The PDK used here is IHP SG13G2 with a modified .lib file: the timing, capacitance and power values were changed, while the .lef, .gds and wire RC files are unchanged. All results below are for the modified .lib, and differ from what the original PDK gives.

[src/rtl/pipe_hazard_ctrl.sv]
// Hazard/sequencing controller for the 5-stage pipeline: load-use and HI/LO busy stalls,
// taken-branch flushes, halt-syscall drain, and saturating stall/flush counters.
module pipe_hazard_ctrl #(
  parameter int MD_LAT    = 5,
  parameter int DRAIN_CYC = 3
) (
  input  logic        clk,
  input  logic        rst_n,
  input  logic        id_valid,
  input  logic [5:0]  id_op,
  input  logic [5:0]  id_func,
  input  logic [4:0]  id_rs,
  input  logic [4:0]  id_rt,
  input  logic        id_uses_rs,
  input  logic        id_uses_rt,
  input  logic        ex_memread,
  input  logic [4:0]  ex_wreg,
  input  logic        ex_branch_taken,
  input  logic        sys_v0_is_10,
  input  logic        resume,
  output logic        pc_en,
  output logic        ifid_en,
  output logic        ifid_flush,
  output logic        idex_flush,
  output logic        halted,
  output logic [15:0] stall_cnt,
  output logic [15:0] flush_cnt
);

  // state  | meaning
  // RUN    | normal issue; stalls, flushes and halt detection active
  // DRAIN  | halt accepted; front end frozen while the syscall reaches WB
  // HALTED | pipeline frozen until a resume pulse
  typedef enum logic [1:0] {RUN, DRAIN, HALTED} state_t;

  state_t      state;
  logic [3:0]  md_cnt;
  logic [2:0]  drain_cnt;

  logic is_rtype, mfhilo, muldiv, syscall, md_busy;
  logic load_use, md_stall, stall;
  logic in_run, br_run, stall_run, halt_req, md_load;

  assign is_rtype = (id_op == 6'h00);
  assign mfhilo   = is_rtype & ((id_func == 6'h10) | (id_func == 6'h12));
  assign muldiv   = is_rtype & (id_func[5:2] == 4'b0110);
  assign syscall  = is_rtype & (id_func == 6'h0C);
  assign md_busy  = (md_cnt != 4'd0);

  assign load_use = id_valid & ex_memread & (ex_wreg != 5'd0) &
                    ((id_uses_rs & (id_rs == ex_wreg)) | (id_uses_rt & (id_rt == ex_wreg)));
  assign md_stall = id_valid & (mfhilo | muldiv) & md_busy;
  assign stall    = load_use | md_stall;

  assign in_run    = (state == RUN);
  assign br_run    = in_run & ex_branch_taken;
  assign stall_run = in_run & ~ex_branch_taken & stall;
  assign halt_req  = in_run & ~ex_branch_taken & ~stall & id_valid & syscall & sys_v0_is_10;
  assign md_load   = in_run & id_valid & muldiv & ~stall & ~ex_branch_taken;

  // Outputs are gated by rst_n so they read 0 the moment reset asserts.
  always_comb begin
    pc_en      = 1'b0;
    ifid_en    = 1'b0;
    ifid_flush = 1'b0;
    idex_flush = 1'b0;
    halted     = 1'b0;
    if (rst_n) begin
      case (state)
        RUN: begin
          if (ex_branch_taken) begin
            pc_en      = 1'b1;
            ifid_en    = 1'b1;
            ifid_flush = 1'b1;
            idex_flush = 1'b1;
          end else if (stall) begin
            idex_flush = 1'b1;
          end else if (halt_req) begin
            ifid_en    = 1'b1;
            ifid_flush = 1'b1;
          end else begin
            pc_en   = 1'b1;
            ifid_en = 1'b1;
          end
        end
        DRAIN: begin
          ifid_flush = 1'b1;
          idex_flush = 1'b1;
        end
        HALTED:  halted = 1'b1;
        default: ;
      endcase
    end
  end

  always_ff @(posedge clk or negedge rst_n) begin
    if (!rst_n) begin
      state     <= RUN;
      md_cnt    <= 4'd0;
      drain_cnt <= 3'd0;
      stall_cnt <= 16'd0;
      flush_cnt <= 16'd0;
    end else begin
      if (md_load)      md_cnt <= 4'(MD_LAT);
      else if (md_busy) md_cnt <= md_cnt - 4'd1;

      if (stall_run && stall_cnt != 16'hFFFF) stall_cnt <= stall_cnt + 16'd1;
      if (br_run && flush_cnt != 16'hFFFF)    flush_cnt <= flush_cnt + 16'd1;

      case (state)
        RUN: begin
          if (halt_req) begin
            state     <= DRAIN;
            drain_cnt <= 3'(DRAIN_CYC - 1);
          end
        end
        DRAIN: begin
          if (drain_cnt == 3'd0) state <= HALTED;
          else                   drain_cnt <= drain_cnt - 3'd1;
        end
        HALTED: begin
          if (resume) state <= RUN;
        end
        default: state <= RUN;
      endcase
    end
  end

endmodule

[config.mk]
export PLATFORM = ihp-sg13g2
export DESIGN_NAME = pipe_hazard_ctrl
export DESIGN_NICKNAME = d
export VERILOG_FILES = /design/src/rtl/pipe_hazard_ctrl.sv
export SDC_FILE = /design/constraint.sdc
export NUM_CORES = 1
export LEC_CHECK = 0
export ABC_AREA = 1
export BUFFER_PORTS_ARGS = -buffer_cell sg13g2_buf_2
export CORE_MARGIN = 20
export CORE_UTILIZATION = 35
export CTS_CLUSTER_SIZE = 5
export DETAILED_ROUTE_END_ITERATION = 16
export LIB_FILES = /design/modified/sg13g2_stdcell_typ_1p20V_25C.lib
export PLACE_DENSITY = 0.54
export SETUP_SLACK_MARGIN = 0.05
export SLEW_MARGIN = 20
export SYNTH_ARGS = -nofsm -noshare
export SYNTH_HDL_FRONTEND = slang
export SYNTH_SLANG_ARGS = --single-unit
export TNS_END_PERCENT = 100
[constraint.sdc]
create_clock -name clk -period 3.9 [get_ports clk]
set_input_delay 0.78 -clock clk [delete_from_list [all_inputs] [get_ports clk]]
set_output_delay 0.78 -clock clk [all_outputs]
set_load 0.01 [all_outputs]
[ihp-sg13g2_excerpts/config.mk]
# From ihp-sg13g2/config.mk (excerpt)
# The design's config.mk overrides what is set with ?=.
export DONT_USE_CELLS += \
sg13g2_lgcp_1 \
sg13g2_sighold \
sg13g2_slgcp_1 \
sg13g2_dfrbp_2
export CORE_MARGIN ?= 17.5
export PLACE_DENSITY ?= 0.65
export MIN_ROUTING_LAYER    ?= Metal2
export MAX_ROUTING_LAYER    ?= Metal5
[ihp-sg13g2_excerpts/tech.lef]
# From ihp-sg13g2/lef/sg13g2_tech.lef (excerpt)
LAYER Metal1
  TYPE ROUTING ;
  DIRECTION HORIZONTAL ;
  PITCH 0.42 ;
  WIDTH 0.16 ;
END Metal1
LAYER Metal2
  TYPE ROUTING ;
  DIRECTION VERTICAL ;
  PITCH 0.48 ;
  WIDTH 0.20 ;
END Metal2
LAYER Metal3
  TYPE ROUTING ;
  DIRECTION HORIZONTAL ;
  PITCH 0.42 ;
  WIDTH 0.20 ;
END Metal3
LAYER Metal4
  TYPE ROUTING ;
  DIRECTION VERTICAL ;
  PITCH 0.48 ;
  WIDTH 0.20 ;
END Metal4
LAYER Metal5
  TYPE ROUTING ;
  DIRECTION HORIZONTAL ;
  PITCH 0.42 ;
  WIDTH 0.20 ;
END Metal5
# From ihp-sg13g2/lef/sg13g2_stdcell.lef (excerpt)
SITE CoreSite
  CLASS CORE ;
  SIZE 0.48 BY 3.78 ;
END CoreSite
[ihp-sg13g2_excerpts/setRC.tcl]
# From ihp-sg13g2/setRC.tcl (excerpt)
# Resistance in kohm and capacitance in pF, per um of wire. Final timing uses extracted values instead.
set_layer_rc -layer Metal2 -resistance 2.53519E-03 -capacitance 1.69121E-04
set_layer_rc -layer Metal3 -resistance 1.54329E-03 -capacitance 1.82832E-04
set_layer_rc -layer Metal4 -resistance 6.31424E-04 -capacitance 1.66454E-04
set_layer_rc -layer Metal5 -resistance 6.84051E-04 -capacitance 8.57431E-05
set_wire_rc -signal -resistance 2.07259E-03 -capacitance 1.73072E-04
set_wire_rc -clock -resistance 2.48603E-03 -capacitance 1.44812E-04
[ihp-sg13g2_excerpts/modified/cells.lib]
/* modified .lib (not the original values) */
/* Excerpt of the modified library that the flow read. Cells: for some kinds of gate, the type with
   the most instances after synthesis of the first run. Some cells of the worst setup path after
   synthesis of the first run are included. Some of that path's arcs have their delay table, with
   only the index points near the path's slews and loads. Of an arc's conditions, only those that
   set its delay on the path are kept. The other tables are samples, cut to their first index
   points. Everything else is left out. */
/* /design/modified/sg13g2_stdcell_typ_1p20V_25C.lib (modified) */
library (sg13g2_stdcell_typ_1p20V_25C) {
  delay_model : table_lookup;
  capacitive_load_unit (1,pf);
  leakage_power_unit : "1pW";
  time_unit : "1ns";
  voltage_unit : "1V";
  input_threshold_pct_fall : 50;
  input_threshold_pct_rise : 50;
  nom_voltage : 1.2;
  output_threshold_pct_fall : 50;
  output_threshold_pct_rise : 50;
  slew_lower_threshold_pct_fall : 20;
  slew_lower_threshold_pct_rise : 20;
  slew_upper_threshold_pct_fall : 80;
  slew_upper_threshold_pct_rise : 80;
  power_lut_template (POWER_7x7ds1) {
    variable_1 : input_transition_time;
    variable_2 : total_output_net_capacitance;
  }
  lu_table_template (TIMING_DELAY_7x7ds1) {
    variable_1 : input_net_transition;
    variable_2 : total_output_net_capacitance;
  }
  power_lut_template (passive_POWER_7x1ds1) {
    variable_1 : input_transition_time;
  }
  cell (sg13g2_a21o_1) {
    area : 12.7008;
    cell_leakage_power : 281.767;
    pin (X) {
      direction : "output";
      function : "((A1*A2)+B1)";
      timing () {
        related_pin : "A1";
        timing_sense : positive_unate;
        timing_type : combinational;
        cell_rise (TIMING_DELAY_7x7ds1) {
          index_1 ("0.0186, 0.0966, 0.174");
          index_2 ("0.001, 0.0234");
          values ( \
            "0.126807, 0.237792", \
            "0.18313, 0.294311", \
            "0.223045, 0.335989" \
          );
        }
      }
    }
    pin (A1) {
      direction : "input";
      capacitance : 0.00260888;
      rise_capacitance : 0.00260158;
      fall_capacitance : 0.00261618;
    }
    pin (A2) {
      direction : "input";
      capacitance : 0.00269505;
      rise_capacitance : 0.00273733;
      fall_capacitance : 0.00265275;
    }
    pin (B1) {
      direction : "input";
      capacitance : 0.00252636;
      rise_capacitance : 0.00258812;
      fall_capacitance : 0.00246462;
    }
  }
  cell (sg13g2_buf_8) {
    area : 23.5872;
    cell_leakage_power : 1433.87;
    pin (X) {
      direction : "output";
      function : "A";
      timing () {
        related_pin : "A";
        timing_sense : positive_unate;
        timing_type : combinational;
        cell_rise (TIMING_DELAY_7x7ds1) {
          index_1 ("0.0186, 0.0966");
          index_2 ("0.001, 0.1872, 0.312");
          values ( \
            "0.0564291, 0.129998, 0.174304", \
            "0.0946153, 0.169372, 0.213527" \
          );
        }
      }
    }
    pin (A) {
      direction : "input";
      capacitance : 0.00745223;
      rise_capacitance : 0.0075767;
      fall_capacitance : 0.00732777;
    }
  }
  cell (sg13g2_dfrbpq_1) {
    area : 48.9888;
    cell_leakage_power : 1036.35;
    pin (Q) {
      direction : "output";
      function : "IQ";
      timing () {
        related_pin : "CLK";
        timing_sense : non_unate;
        timing_type : rising_edge;
        cell_rise (TIMING_DELAY_7x7ds1) {
          index_1 ("0.0186, 0.0966");
          index_2 ("0.001, 0.0234, 0.039");
          values ( \
            "0.214147, 0.303532, 0.362875", \
            "0.26562, 0.355792, 0.415294" \
          );
        }
      }
    }
    pin (CLK) {
      direction : "input";
      capacitance : 0.00252041;
      rise_capacitance : 0.00270211;
      fall_capacitance : 0.00230842;
      internal_power () {
        rise_power (passive_POWER_7x1ds1) {
          index_1 ("0.0186, 0.0966");
          values ( \
            "0.00950025, 0.00916803" \
          );
        }
      }
    }
    pin (D) {
      direction : "input";
      capacitance : 0.00129185;
      rise_capacitance : 0.00128267;
      fall_capacitance : 0.00130105;
    }
    pin (RESET_B) {
      direction : "input";
      capacitance : 0.00462886;
      rise_capacitance : 0.0046379;
      fall_capacitance : 0.00462133;
    }
    ff (IQ,IQN) {
      clear : "RESET_B'";
      clocked_on : "CLK";
      next_state : "D";
    }
  }
  cell (sg13g2_inv_1) {
    area : 5.4432;
    cell_leakage_power : 125.376;
    pin (Y) {
      direction : "output";
      function : "!(A)";
      timing () {
        related_pin : "A";
        timing_sense : negative_unate;
        timing_type : combinational;
        cell_rise (TIMING_DELAY_7x7ds1) {
          index_1 ("0.0186, 0.0966, 0.174");
          index_2 ("0.001, 0.0234");
          values ( \
            "0.0263228, 0.108668", \
            "0.0509868, 0.163045", \
            "0.0633079, 0.206118" \
          );
        }
      }
    }
    pin (A) {
      direction : "input";
      capacitance : 0.00249468;
      rise_capacitance : 0.0025397;
      fall_capacitance : 0.00244967;
    }
  }
  cell (sg13g2_nand2_1) {
    area : 7.2576;
    cell_leakage_power : 170.616;
    pin (Y) {
      direction : "output";
      function : "!(A*B)";
    }
    pin (A) {
      direction : "input";
      capacitance : 0.00337654;
      rise_capacitance : 0.00342534;
      fall_capacitance : 0.00332774;
    }
    pin (B) {
      direction : "input";
      capacitance : 0.0034844;
      rise_capacitance : 0.00362236;
      fall_capacitance : 0.00334643;
    }
  }
  cell (sg13g2_nand4_1) {
    area : 10.8864;
    pin (Y) {
      direction : "output";
      function : "!(A*B*C*D)";
      timing () {
        related_pin : "B";
        timing_sense : negative_unate;
        timing_type : combinational;
        cell_fall (TIMING_DELAY_7x7ds1) {
          index_1 ("0.0186, 0.0966, 0.174");
          index_2 ("0.001, 0.0234, 0.039");
          values ( \
            "0.0933024, 0.326449, 0.486707", \
            "0.127207, 0.368405, 0.529448", \
            "0.151352, 0.408189, 0.570417" \
          );
        }
      }
    }
    pin (A) {
      direction : "input";
      capacitance : 0.00335911;
      rise_capacitance : 0.00339589;
      fall_capacitance : 0.00332231;
    }
    pin (B) {
      direction : "input";
      capacitance : 0.0035221;
      rise_capacitance : 0.00363517;
      fall_capacitance : 0.00340902;
    }
    pin (C) {
      direction : "input";
      capacitance : 0.00354401;
      rise_capacitance : 0.00367195;
      fall_capacitance : 0.00341607;
    }
    pin (D) {
      direction : "input";
      capacitance : 0.00350923;
      rise_capacitance : 0.00365189;
      fall_capacitance : 0.00336658;
    }
  }
  cell (sg13g2_nor2_1) {
    area : 7.2576;
    cell_leakage_power : 117.751;
    pin (Y) {
      direction : "output";
      function : "!(A+B)";
      timing () {
        related_pin : "A";
        timing_sense : negative_unate;
        timing_type : combinational;
        cell_rise (TIMING_DELAY_7x7ds1) {
          index_1 ("0.0186, 0.0966");
          index_2 ("0.001, 0.0234, 0.039");
          values ( \
            "0.0629219, 0.259375, 0.394044", \
            "0.0984159, 0.30606, 0.441182" \
          );
        }
      }
    }
    pin (A) {
      direction : "input";
      capacitance : 0.00304068;
      rise_capacitance : 0.00301218;
      fall_capacitance : 0.00306918;
    }
    pin (B) {
      direction : "input";
      capacitance : 0.00291906;
      rise_capacitance : 0.00299277;
      fall_capacitance : 0.00284534;
    }
  }
  cell (sg13g2_o21ai_1) {
    area : 9.072;
    cell_leakage_power : 165.898;
    pin (Y) {
      direction : "output";
      function : "!((A1+A2)*B1)";
      timing () {
        related_pin : "A2";
        timing_sense : negative_unate;
        timing_type : combinational;
        cell_rise (TIMING_DELAY_7x7ds1) {
          index_1 ("0.0186, 0.0966, 0.174");
          index_2 ("0.001, 0.0234");
          values ( \
            "0.0602383, 0.222855", \
            "0.0905343, 0.259552", \
            "0.111798, 0.295399" \
          );
        }
      }
      timing () {
        related_pin : "B1";
        timing_sense : negative_unate;
        timing_type : combinational;
        when : "(!A1 * A2)";
        cell_rise (TIMING_DELAY_7x7ds1) {
          index_1 ("0.0186, 0.0966");
          index_2 ("0.001, 0.0234, 0.039");
          values ( \
            "0.0269976, 0.106979, 0.160836", \
            "0.0514918, 0.151674, 0.206701" \
          );
        }
      }
      internal_power () {
        related_pin : "B1";
        rise_power (POWER_7x7ds1) {
          index_1 ("0.0186, 0.0966");
          index_2 ("0.001, 0.0234, 0.039");
          values ( \
            "0.00127734, 0.0016647, 0.00165895", \
            "0.00116167, 0.00148667, 0.00151607" \
          );
        }
      }
    }
    pin (A1) {
      direction : "input";
      capacitance : 0.0032704;
      rise_capacitance : 0.00336025;
      fall_capacitance : 0.00318055;
    }
    pin (A2) {
      direction : "input";
      capacitance : 0.00324038;
      rise_capacitance : 0.00342171;
      fall_capacitance : 0.00305905;
    }
    pin (B1) {
      direction : "input";
      capacitance : 0.00311334;
      rise_capacitance : 0.00320063;
      fall_capacitance : 0.00302605;
    }
  }
  cell (sg13g2_or4_1) {
    area : 14.5152;
    cell_leakage_power : 234.566;
    pin (X) {
      direction : "output";
      function : "(A+B+C+D)";
      timing () {
        related_pin : "A";
        timing_sense : positive_unate;
        timing_type : combinational;
        cell_rise (TIMING_DELAY_7x7ds1) {
          index_1 ("0.0186, 0.0966, 0.174");
          index_2 ("0.001, 0.0234");
          values ( \
            "0.06755, 0.137191", \
            "0.11063, 0.180118", \
            "0.140399, 0.211122" \
          );
        }
      }
    }
    pin (A) {
      direction : "input";
      capacitance : 0.00230319;
      rise_capacitance : 0.00231491;
      fall_capacitance : 0.00229147;
    }
    pin (B) {
      direction : "input";
      capacitance : 0.00222246;
      rise_capacitance : 0.0022537;
      fall_capacitance : 0.00219123;
    }
    pin (C) {
      direction : "input";
      capacitance : 0.00219331;
      rise_capacitance : 0.00223868;
      fall_capacitance : 0.00214794;
    }
    pin (D) {
      direction : "input";
      capacitance : 0.00212024;
      rise_capacitance : 0.00221305;
      fall_capacitance : 0.00202743;
    }
  }
  cell (sg13g2_xnor2_1) {
    area : 14.5152;
    cell_leakage_power : 253.197;
    pin (Y) {
      direction : "output";
      function : "!(A^B)";
      timing () {
        related_pin : "A";
        timing_sense : non_unate;
        timing_type : combinational;
        cell_rise (TIMING_DELAY_7x7ds1) {
          index_1 ("0.0186, 0.0966, 0.174");
          index_2 ("0.001, 0.0234");
          values ( \
            "0.0495005, 0.169638", \
            "0.0745634, 0.198911", \
            "0.090133, 0.224194" \
          );
        }
      }
      internal_power () {
        related_pin : "B";
        rise_power (POWER_7x7ds1) {
          index_1 ("0.0186, 0.0966");
          index_2 ("0.001, 0.0234");
          values ( \
            "0.00453416, 0.00451531", \
            "0.00434196, 0.00443182" \
          );
        }
      }
    }
    pin (A) {
      direction : "input";
      capacitance : 0.00584666;
      rise_capacitance : 0.00588118;
      fall_capacitance : 0.00581214;
    }
    pin (B) {
      direction : "input";
      capacitance : 0.00529184;
      rise_capacitance : 0.00531399;
      fall_capacitance : 0.00526969;
    }
  }
}
# results with the modified .lib
=== Cells and area after synthesis of the first run, for the excerpt's cell types ===
{| class="wikitable"
|+ Instances and area
! library cell !! count !! total area (µm²)
|-
| inv_1 || 51 || 277.6
|-
| dfrbpq_1 || 41 || 2008.5
|-
| o21ai_1 || 38 || 344.7
|-
| nand2_1 || 37 || 268.5
|-
| xnor2_1 || 25 || 362.9
|-
| nor2_1 || 13 || 94.3
|-
| nand4_1 || 12 || 130.6
|-
| buf_8 || 2 || 47.2
|-
| a21o_1 || 2 || 25.4
|-
| or4_1 || 1 || 14.5
|-
| other types (15) || 76 || 762.0
|-
| total || 298 || 4336.4
|}

=== Slew, load and delay along the worst setup path after synthesis of the first run ===
Ideal clock, no wire load.

* Kind: input-to-output
* Arrival at the input port: 0.7800 ns

{| class="wikitable"
|+ Arcs
! library cell !! arc !! transitions !! input transition (ns) !! output load (pF) !! arc delay (ns) !! arrival at the output (ns)
|-
| nor2_1 || A->Y || fall->rise || 0.0000 || 0.0036 || 0.0773 || 0.8573
|-
| nand4_1 || B->Y || rise->fall || 0.0696 || 0.0052 || 0.1600 || 1.0173
|-
| nor4_1 || D->Y || fall->rise || 0.1316 || 0.0071 || 0.2685 || 1.2858
|-
| nand2b_1 || B->Y || rise->fall || 0.2850 || 0.0030 || 0.1336 || 1.4194
|-
| o21ai_1 || B1->Y || fall->rise || 0.0830 || 0.0034 || 0.0577 || 1.4771
|-
| nand2_1 || A->Y || rise->fall || 0.0750 || 0.0091 || 0.1120 || 1.5891
|-
| nand3_1 || A->Y || fall->rise || 0.0937 || 0.0089 || 0.1016 || 1.6907
|-
| o21ai_1 || A2->Y || rise->fall || 0.0824 || 0.0031 || 0.0699 || 1.7607
|-
| o21ai_1 || A2->Y || fall->rise || 0.0553 || 0.0034 || 0.0924 || 1.8531
|-
| nand2_1 || A->Y || rise->fall || 0.0779 || 0.0024 || 0.0714 || 1.9244
|-
| inv_1 || A->Y || fall->rise || 0.0498 || 0.0100 || 0.0741 || 1.9985
|}

* Data arrival time: 1.9985 ns
* Data required time: 3.1200 ns
* Setup slack: 1.1215 ns

# results with the modified .lib
==> results_dict.tcl, run 1 <==
set metrics [dict create \
    period_share 0.7904 \
    critPathCaptureType "output port" \
    cap_violations 0 \
    path_clk_slew_ns 0.04 \
    wl_metal3_um 4378 \
    drt-initial-drc-count 68 \
    grt_pass1_wl_um 13910 \
    portBuffers 72 \
    drcViolationCount 0 \
    slew_violations 0 \
    min_period_ns 3.083 \
    placedCellCount 381 \
    fp.dieW_um 151.3 \
    ios 73 \
    final_common_cell "buf_2" \
    yosysTopAreaCellShare 0.4632 \
    clk_latency_ns 0.22 \
    startpoint_type "primary input" \
    tapCellCount 0 \
    wire_per_inst_um 21.80 \
    place_area_mm2 0.005037 \
    layout_common_cells "buf_2 (72), inv_1 (58), dfrbpq_1 (41)" \
    setup_slack_ns 0.8174 \
    ir_drop_mv 1.968 \
    netlist_area_mm2 0.004336 \
    fill_cells 744 \
    r2r_slack_ns 0.97 \
    finalSetupTns_ns 0 \
    rows 28 \
    path_class "primary input to output port" \
    whs_ns 0.3773 \
    final.setup_skew_ns 0.004265 \
    worstHoldPathType "flip-flop to flip-flop" \
    ys_seq_elements 41 \
    dp_hpwl_um 6921 \
    holdPathEnd "stall_cnt[3]$_DFFE_PN0P_" \
    via_count 2116 \
    setup_viol 0 \
    finalHoldViolCount 0 \
    syn_nets 334 \
    crit_required_ns 3.12 \
    critPathLaunch "id_op[0]" \
    cp_top_family "simple AND/OR/NAND/NOR gates" \
    core_area_mm2 0.01174 \
    drt-total-wl_um 8653 \
    synthTopCellsByArea "dfrbpq_1 (46%), xnor2_1 (8.4%), o21ai_1 (7.9%), nand3_1 (6.7%), inv_1 (6.4%)" \
    dp_slack_ns 0.8328 \
    syn_to_final_growth_pct 20.04 \
    die_area_mm2 0.02289 \
    layoutNonFillerInstCount 397 \
    vias_per_cell 5.330 \
    power_density_mw_per_mm2 158.3 \
    worstMarginPinSlew_ns 0.3776 \
    cts_setup_buffers 0 \
    htreeDepth 3 \
    fin_nets 428 \
    track_usage 0.05316 \
    r2r-end "flush_cnt[5]$_DFFE_PN0P_" \
    yosysSeqAreaShare 0.4632 \
    clock_sinks 41 \
    dr_wl_metal4_um 76 \
    outcome "complete, no violations" \
    cts_buffers 9 \
    slowest_stage "nor4_1" \
    drv_fanout 0 \
    grt_pass1_vias 2247 \
    synth_top_area_cell "dfrbpq_1" \
    hold_start "stall_cnt[3]$_DFFE_PN0P_" \
    relSlewSlack 0.8494 \
    dr.pass1.iters 4 \
    wl_metal2_um 4198 \
    grt_start_max_net_pins 9 \
    syn_inst 298 \
    cp_cell_sequence "buf_2 > nor2_1 > nand4_1 > nor4_1 > nand2b_1 > o21ai_1 > nand2_1 > nand3_1 > or2_1 > nand3_1 > nand2_1 > inv_1 > buf_2" \
    die_y_um 151.3 \
    cts_resized 0 \
    slowest_delay_ns 0.31 \
    yosys_warnings 1 \
    rsz0062_at_grt "false" \
    ant_nets 0 \
    cts_max_path_buffers 2 \
    start_util 0.3695 \
    critPathMaxFanout 3 \
    cts_tree "built" \
    fin_area_mm2 0.005206 \
    p_leak_nw 672.4 \
    yosysUniqueCellTypes 25 \
    totalPowerFinal_mw 0.8241 \
    cts-hold-fix-buffers 0 \
    max_freq_mhz 324.4 \
    n_antenna_cell 0 \
    drive_above_1_share 0.2292 \
    gp_congestion 0.5905 \
    syn_area_per_cell_um2 14.55 \
    cts_root_buf "buf_4" \
    arrival_ns 2.30 \
    crit_buf_inv 3 \
    antenna_found_initial 0 \
    globalRoute.totalOverflow 0 \
    reg2reg_depth 12 \
    r2r-start "flush_cnt[0]$_DFFE_PN0P_" \
    hold_depth 1 \
    utilization 0.4436 \
]
[cell usage after synthesis]
cell type	instances
nor2b_1	6
inv_1	51
nor3_1	4
or4_1	1
inv_4	1
xnor2_1	25
a21o_1	2
nor2_1	13
nand2b_1	10
nand4_1	12
dfrbpq_1	41
nor3_2	2
buf_8	2
xor2_1	7
or2_1	1
nand2_2	2
nand2_1	37
a21oi_1	2
nand3_1	32
nand3b_1	1
nor4_1	1
nor2_2	3
buf_1	2
o21ai_1	38
nor2b_2	2
[flip-flops by register name, summed over array words and instances (netlist names)]
register and cells:
flush_cnt 16, stall_cnt 16, md_cnt 4, drain_cnt 3
state 2
[worst reg2reg max path, delay by kind of cell (launching register included)]
kind,cells,stage delay [ns]
compound gates,2,0.39
flops,1,0.32
buf+inv,2,0.37
simple gates,8,1.67
[worst max path at each step]
stage,cells after the start,endpoint
after floorplan,11,pc_en
after global placement,13,ifid_flush
after detailed placement,13,ifid_flush
after CTS,13,ifid_flush
after global routing,13,pc_en
final,13,ifid_flush
[area by class of cell]
cell class	count	area, um2	share of cell area
timing repair buffer	87	762.0	0.1464
inverter	52	288.5	0.05542
clock inverter	7	38.10	0.007320
clock buffer	9	130.6	0.02510
sequential	41	2009	0.3858
multi-input combinational	201	1978	0.3799
[kinds of logic after synthesis]
family | count (synthesis) | synth area share
simple gates | 127 | 0.2594
buf+inv | 56 | 0.08075
compound gates | 42 | 0.08954
flops | 41 | 0.4632
xor+xnor | 32 | 0.1071
[power breakdown]
part,internal (mW),total [mW],switching (mW)
Sequential,0.529,0.549,0.0199
Combinational,0.0421,0.109,0.0669
Clock,0.0717,0.166,0.0942
[per-layer routing]
layer	vias up	track usage	part of all wire
Metal3	14	0.09704	0.51
Metal5	-	0	0
Metal1	1188	-	-
Metal2	914	0.1167	0.49
Metal4	0	0.0007896	0.0088
(Power assumes the default switching activity.)
==> run 2, diff against run 1 <==
==> constraint.sdc (replaced) <==
create_clock -name clk -period 3.15 [get_ports clk]
set_input_delay 0.63 -clock clk [delete_from_list [all_inputs] [get_ports clk]]
set_output_delay 0.63 -clock clk [all_outputs]
set_load 0.01 [all_outputs]
# results with the modified .lib
==> results_dict.tcl, run 2 (synthesized netlist as in run 1, its figures left out) <==
set metrics [dict create \
    slowest_delay_ns 0.31 \
    grt_start_max_net_pins 9 \
    final.setup_skew_ns 0.007762 \
    ant_nets 0 \
    critPathMaxFanout 3 \
    clock_sinks 41 \
    arrival_ns 2.12 \
    worstHoldPathType "flip-flop to flip-flop" \
    cp_top_family "simple AND/OR/NAND/NOR gates" \
    fill_cells 728 \
    p_clk_frac 0.203 \
    p_sw_frac 0.2221 \
    crit_buf_inv 3 \
    path_clk_slew_ns 0.04 \
    globalRoute.totalOverflow 0 \
    finalSetupTns_ns 0 \
    cts_setup_buffers 0 \
    rsz0062_at_grt "false" \
    ir_drop_mv 1.853 \
    die_area_mm2 0.02289 \
    drv_fanout 0 \
    crit_required_ns 2.52 \
    cts_max_path_buffers 2 \
    p_switching_mw 0.2272 \
    whs_ns 0.3751 \
    period_share 0.8722 \
    startpoint_type "primary input" \
    relSlewSlack 0.8591 \
    core_area_mm2 0.01174 \
    drt-initial-drc-count 94 \
    drcViolationCount 0 \
    htreeDepth 3 \
    finalHoldViolCount 0 \
    fin_nets 431 \
    pwr-share-comb 0.133 \
    clk_latency_ns 0.23 \
    gp_congestion 0.5890 \
    rows 28 \
    top_regs "flush_cnt (16), stall_cnt (16), md_cnt (4)" \
    max_freq_mhz 364.0 \
    pwr-share-seq 0.664 \
    cpMostUsedCell "o21ai_1" \
    portBuffers 72 \
    p_leak_nw 676.1 \
    wire_per_inst_um 21.69 \
    cp_cell_sequence "buf_2 > nor2_1 > nand4_1 > nor4_1 > nand2b_1 > o21ai_1 > nand2_1 > nand3_1 > o21ai_1 > o21ai_1 > nand2_1 > inv_1 > buf_2" \
    die_y_um 151.3 \
    n_antenna_cell 0 \
    setup_viol 0 \
    dr.pass1.iters 4 \
    antenna_found_initial 0 \
    intPower_mw 0.7952 \
    slew_violations 0 \
    drt-total-wl_um 8677 \
    via_count 2122 \
    syn_to_final_growth_pct 20.54 \
    cts-hold-fix-buffers 0 \
    final_common_cell "buf_2" \
    vias_per_cell 5.305 \
    start_util 0.3695 \
    multiInputGateArea_mm2 0.001978 \
    path_class "primary input to output port" \
    layout_common_cells "buf_2 (72), inv_1 (58), dfrbpq_1 (41)" \
    cap_violations 0 \
    worstMarginPinSlew_ns 0.3532 \
    cts_root_buf "buf_4" \
    grt_pass1_vias 2313 \
    cts_resized 0 \
    outcome "complete, no violations" \
    ios 73 \
    tapCellCount 0 \
    cts_tree "built" \
    fp.dieW_um 151.3 \
    slowest_stage "nor4_1" \
    grt_pass1_wl_um 13870 \
    power_density_mw_per_mm2 195.7 \
    regArea_mm2 0.002009 \
    dp_hpwl_um 6971 \
    critPathCaptureType "output port" \
    drive_above_1_share 0.2275 \
    min_period_ns 2.747 \
    cts_buffers 9 \
    track_usage 0.05282 \
]
[run 2: cell count changes in the layout (fill, tap and decap cells not counted)]
cell	previous run	this run
buf_1	15	18
[run 2: power groups by stage]
stage / Combinational, mW / Sequential, mW / Clock, mW
after detailed placement: 0.137 / 0.688 / 0
after CTS: 0.139 / 0.680 / 0.219
final: 0.136 / 0.679 / 0.208
after floorplan: 0.0746 / 0.690 / 0
after global placement: 0.136 / 0.687 / 0
after global routing: 0.155 / 0.683 / 0.238
[run 2: area by class of cell]
type                            count  share of cell area
Sequential cell                    41              0.3842
Multi-Input combinational cell    201              0.3783
Timing Repair Buffer               90              0.1499
Inverter                           52             0.05519
Clock buffer                        9             0.02499
Clock inverter                      7            0.007289
[run 2: stage by stage]
stage                     utilization  instances  cell area (um2)  worst slack [ns]  power, mW
after floorplan                     -        298             4336            0.6715     0.7642
after global placement         0.4298        382             5044            0.4302     0.8233
after detailed placement       0.4298        382             5044            0.4218     0.8250
after CTS                      0.4442        398             5213            0.3666      1.037
after global routing           0.4454        400             5227            0.1197      1.076
final                          0.4454        400             5227            0.4025      1.023
[run 2: worst paths after layout]
check	start	end	slack [ns]	cells past startpoint
min in group asynchronous	rst_n	state[0]$_DFFE_PN0P_	0.70	1
min reg2reg	stall_cnt[3]$_DFFE_PN0P_	stall_cnt[3]$_DFFE_PN0P_	0.38	1
min	stall_cnt[3]$_DFFE_PN0P_	stall_cnt[3]$_DFFE_PN0P_	0.38	1
max	id_op[0]	pc_en	0.40	13
max in group asynchronous	rst_n	state[1]$_DFFE_PN0P_	1.72	4
max reg2reg	flush_cnt[0]$_DFFE_PN0P_	flush_cnt[0]$_DFFE_PN0P_	0.54	11
[run 2: layer usage]
| metal | part of all wire | routed length, um | GRT usage |
|---|---|---|---|
| Metal5 | 0 | 0 | 0 |
| Metal4 | 0.0059 | 51 | 0 |
| Metal3 | 0.51 | 4467 | 0.09629 |
| Metal2 | 0.48 | 4158 | 0.1169 |
==> run 3, diff against run 2 <==
--- a/config.mk
+++ b/config.mk
@@ -5,14 +5,13 @@
 export SDC_FILE = /design/constraint.sdc
 export NUM_CORES = 1
 export LEC_CHECK = 0
-export ABC_AREA = 1
 export BUFFER_PORTS_ARGS = -buffer_cell sg13g2_buf_2
 export CORE_MARGIN = 20
 export CORE_UTILIZATION = 35
 export CTS_CLUSTER_SIZE = 5
 export DETAILED_ROUTE_END_ITERATION = 16
 export LIB_FILES = /design/modified/sg13g2_stdcell_typ_1p20V_25C.lib
-export PLACE_DENSITY = 0.54
+export PLACE_DENSITY = 0.55
 export SETUP_SLACK_MARGIN = 0.05
 export SLEW_MARGIN = 20
 export SYNTH_ARGS = -nofsm -noshare
# results with the modified .lib
==> results_dict.tcl, run 3 <==
set metrics [dict create \
    outcome "complete, no violations" \
    critPathMaxFanout 6 \
    drv_fanout 0 \
    power_density_mw_per_mm2 210.8 \
    synth_top_area_cell "dfrbpq_1" \
    yosysUniqueCellTypes 28 \
    finalHoldViolCount 0 \
    cts_setup_buffers 0 \
    ys_seq_elements 41 \
    layout_common_cells "buf_2 (72), dfrbpq_1 (41), inv_1 (27)" \
    dr.pass1.iters 4 \
    critPathLaunch "ex_wreg[4]" \
    yosysSeqAreaShare 0.5066 \
    synth-main-ff-cell "dfrbpq_1" \
    via_count 1809 \
    relSlewSlack 0.8618 \
    cts_resized 0 \
    cts_root_buf "buf_4" \
    wire_per_inst_um 23.39 \
    reg2reg_depth 9 \
    yosysTopAreaCellShare 0.5066 \
    clock_sinks 41 \
    rsz0062_at_grt "false" \
    ios 73 \
    syn_to_final_growth_pct 21.74 \
    tapCellCount 0 \
    cap_violations 0 \
    fp.dieW_um 146.4 \
    hold_depth 1 \
    period_share 0.8534 \
    setup_viol 0 \
    drt-total-wl_um 7695 \
    min_period_ns 2.688 \
    clk_latency_ns 0.22 \
    cts_max_path_buffers 2 \
    yosys-top-cells-count "dfrbpq_1 (41), xnor2_1 (21), inv_1 (20)" \
    ant_nets 0 \
    final.setup_skew_ns 0.006299 \
    yosysMostFrequentCell "dfrbpq_1" \
    grt_pass1_wl_um 11910 \
    startpoint_type "primary input" \
    n_antenna_cell 0 \
    cts_tree "built" \
    worstMarginPinSlew_ns 0.3465 \
    r2r-start "md_cnt[2]$_DFFE_PN0P_" \
    path_class "primary input to output port" \
    cts_buffers 9 \
    fin_nets 360 \
    drcViolationCount 0 \
    syn_nets 271 \
    antenna_found_initial 0 \
    yosys_warnings 1 \
    start_util 0.3662 \
    dp_hpwl_um 6340 \
    rows 27 \
    netlist_area_mm2 0.003964 \
    final_common_cell "buf_2" \
    globalRoute.totalOverflow 0 \
    track_usage 0.04960 \
    drive_above_1_share 0.2584 \
    drt-initial-drc-count 73 \
    grt_start_max_net_pins 9 \
    die_area_mm2 0.02144 \
    synthTopCellsByArea "dfrbpq_1 (51%), xnor2_1 (7.7%), xor2_1 (5.1%), nand4_1 (3.6%), nand3_1 (3.2%)" \
    path_clk_slew_ns 0.04 \
    critPathCaptureType "output port" \
    whs_ns 0.3720 \
    worstHoldPathType "flip-flop to flip-flop" \
    slew_violations 0 \
    syn_area_per_cell_um2 16.87 \
    core_area_mm2 0.01083 \
    p_leak_nw 622.1 \
    grt_pass1_vias 1903 \
    cts-hold-fix-buffers 0 \
    portBuffers 72 \
    vias_per_cell 5.498 \
    syn_inst 235 \
    top_regs "flush_cnt (16), stall_cnt (16), md_cnt (4)" \
    hold_start "stall_cnt[3]$_DFFE_PN0P_" \
    die_y_um 146.4 \
    arrival_ns 2.06 \
    ir_drop_mv 1.826 \
    htreeDepth 3 \
    finalSetupTns_ns 0 \
    totalPowerFinal_mw 1.017 \
    max_freq_mhz 372.0 \
    crit_required_ns 2.52 \
    gp_congestion 0.5786 \
]
==> run 3: cell types whose count changed after synthesis, moves of 4 or more <==
cell      previous run  this run
and2_1               0        12
and4_1               0         4
inv_1               51        20
nand2_1             37        12
nand2b_1            10         6
nand3_1             32        14
nor3_1               4        13
o21ai_1             38        11
xnor2_1             25        21
xor2_1               7        14
==> run 3: final timing paths <==
path / endpoint / slack [ns]
worst min-delay path: stall_cnt[3]$_DFFE_PN0P_ / 0.37
max in group asynchronous: state[1]$_DFFE_PN0P_ / 1.84
worst max-delay path: pc_en / 0.46
worst min register to register: stall_cnt[3]$_DFFE_PN0P_ / 0.37
min in group asynchronous: stall_cnt[0]$_DFFE_PN0P_ / 0.68
worst max register to register: stall_cnt[14]$_DFFE_PN0P_ / 1.09
==> run 3: kinds of logic (layout without fill, tap and decap cells) <==
kind of cell              count (synthesis)  count (layout)  synth area share
AOI/OAI and AO/OA                        25              25           0.06543
buffers and inverters                    24             118           0.03570
DFF                                      41              41            0.5066
xor gates and xnor gates                 35              35            0.1281
muxes                                     2               2          0.009153
and+or+nand+nor                         108             108            0.2549
==> run 3: cell type report <==
class	instances	area, um2
fill	677	6000
inverter	20	108.9
clock inverter	7	38.10
timing repair buffer	82	725.8
multi-input combinational	170	1814
clock buffer	9	130.6
sequential	41	2009
==> run 3: critical path, cell delays in order <==
cell	delay, ns
buf_2	0.08
xor2_1	0.10
nor4_1	0.25
a22oi_1	0.23
o21ai_1	0.30
o21ai_1	0.10
a221oi_1	0.23
buf_2	0.15
==> run 3: where the power goes <==
part	internal (mW)	switching (mW)	total, mW
Combinational	0.0555	0.0706	0.126
Clock	0.0886	0.110	0.199
Sequential	0.658	0.0337	0.692
==> run 3: layer usage <==
metal | vias up | global-route usage | wire length [um]
Metal5 | - | 0 | 0
Metal4 | 0 | 0 | 42
Metal3 | 15 | 0.08598 | 3613
Metal1 | 1015 | - | -
Metal2 | 779 | 0.1157 | 4039
==> run 3: stage by stage <==
| step | utilization | area (um2) | worst slack (ns) | instances |
|---|---|---|---|---|
| floorplan | - | 3964 | 0.7515 | 235 |
| global route | 0.4458 | 4826 | 0.2996 | 329 |
| global placement | 0.4302 | 4658 | 0.4714 | 313 |
| finish | 0.4458 | 4826 | 0.4619 | 329 |
| detailed placement | 0.4302 | 4658 | 0.4715 | 313 |
| CTS | 0.4458 | 4826 | 0.4640 | 329 |
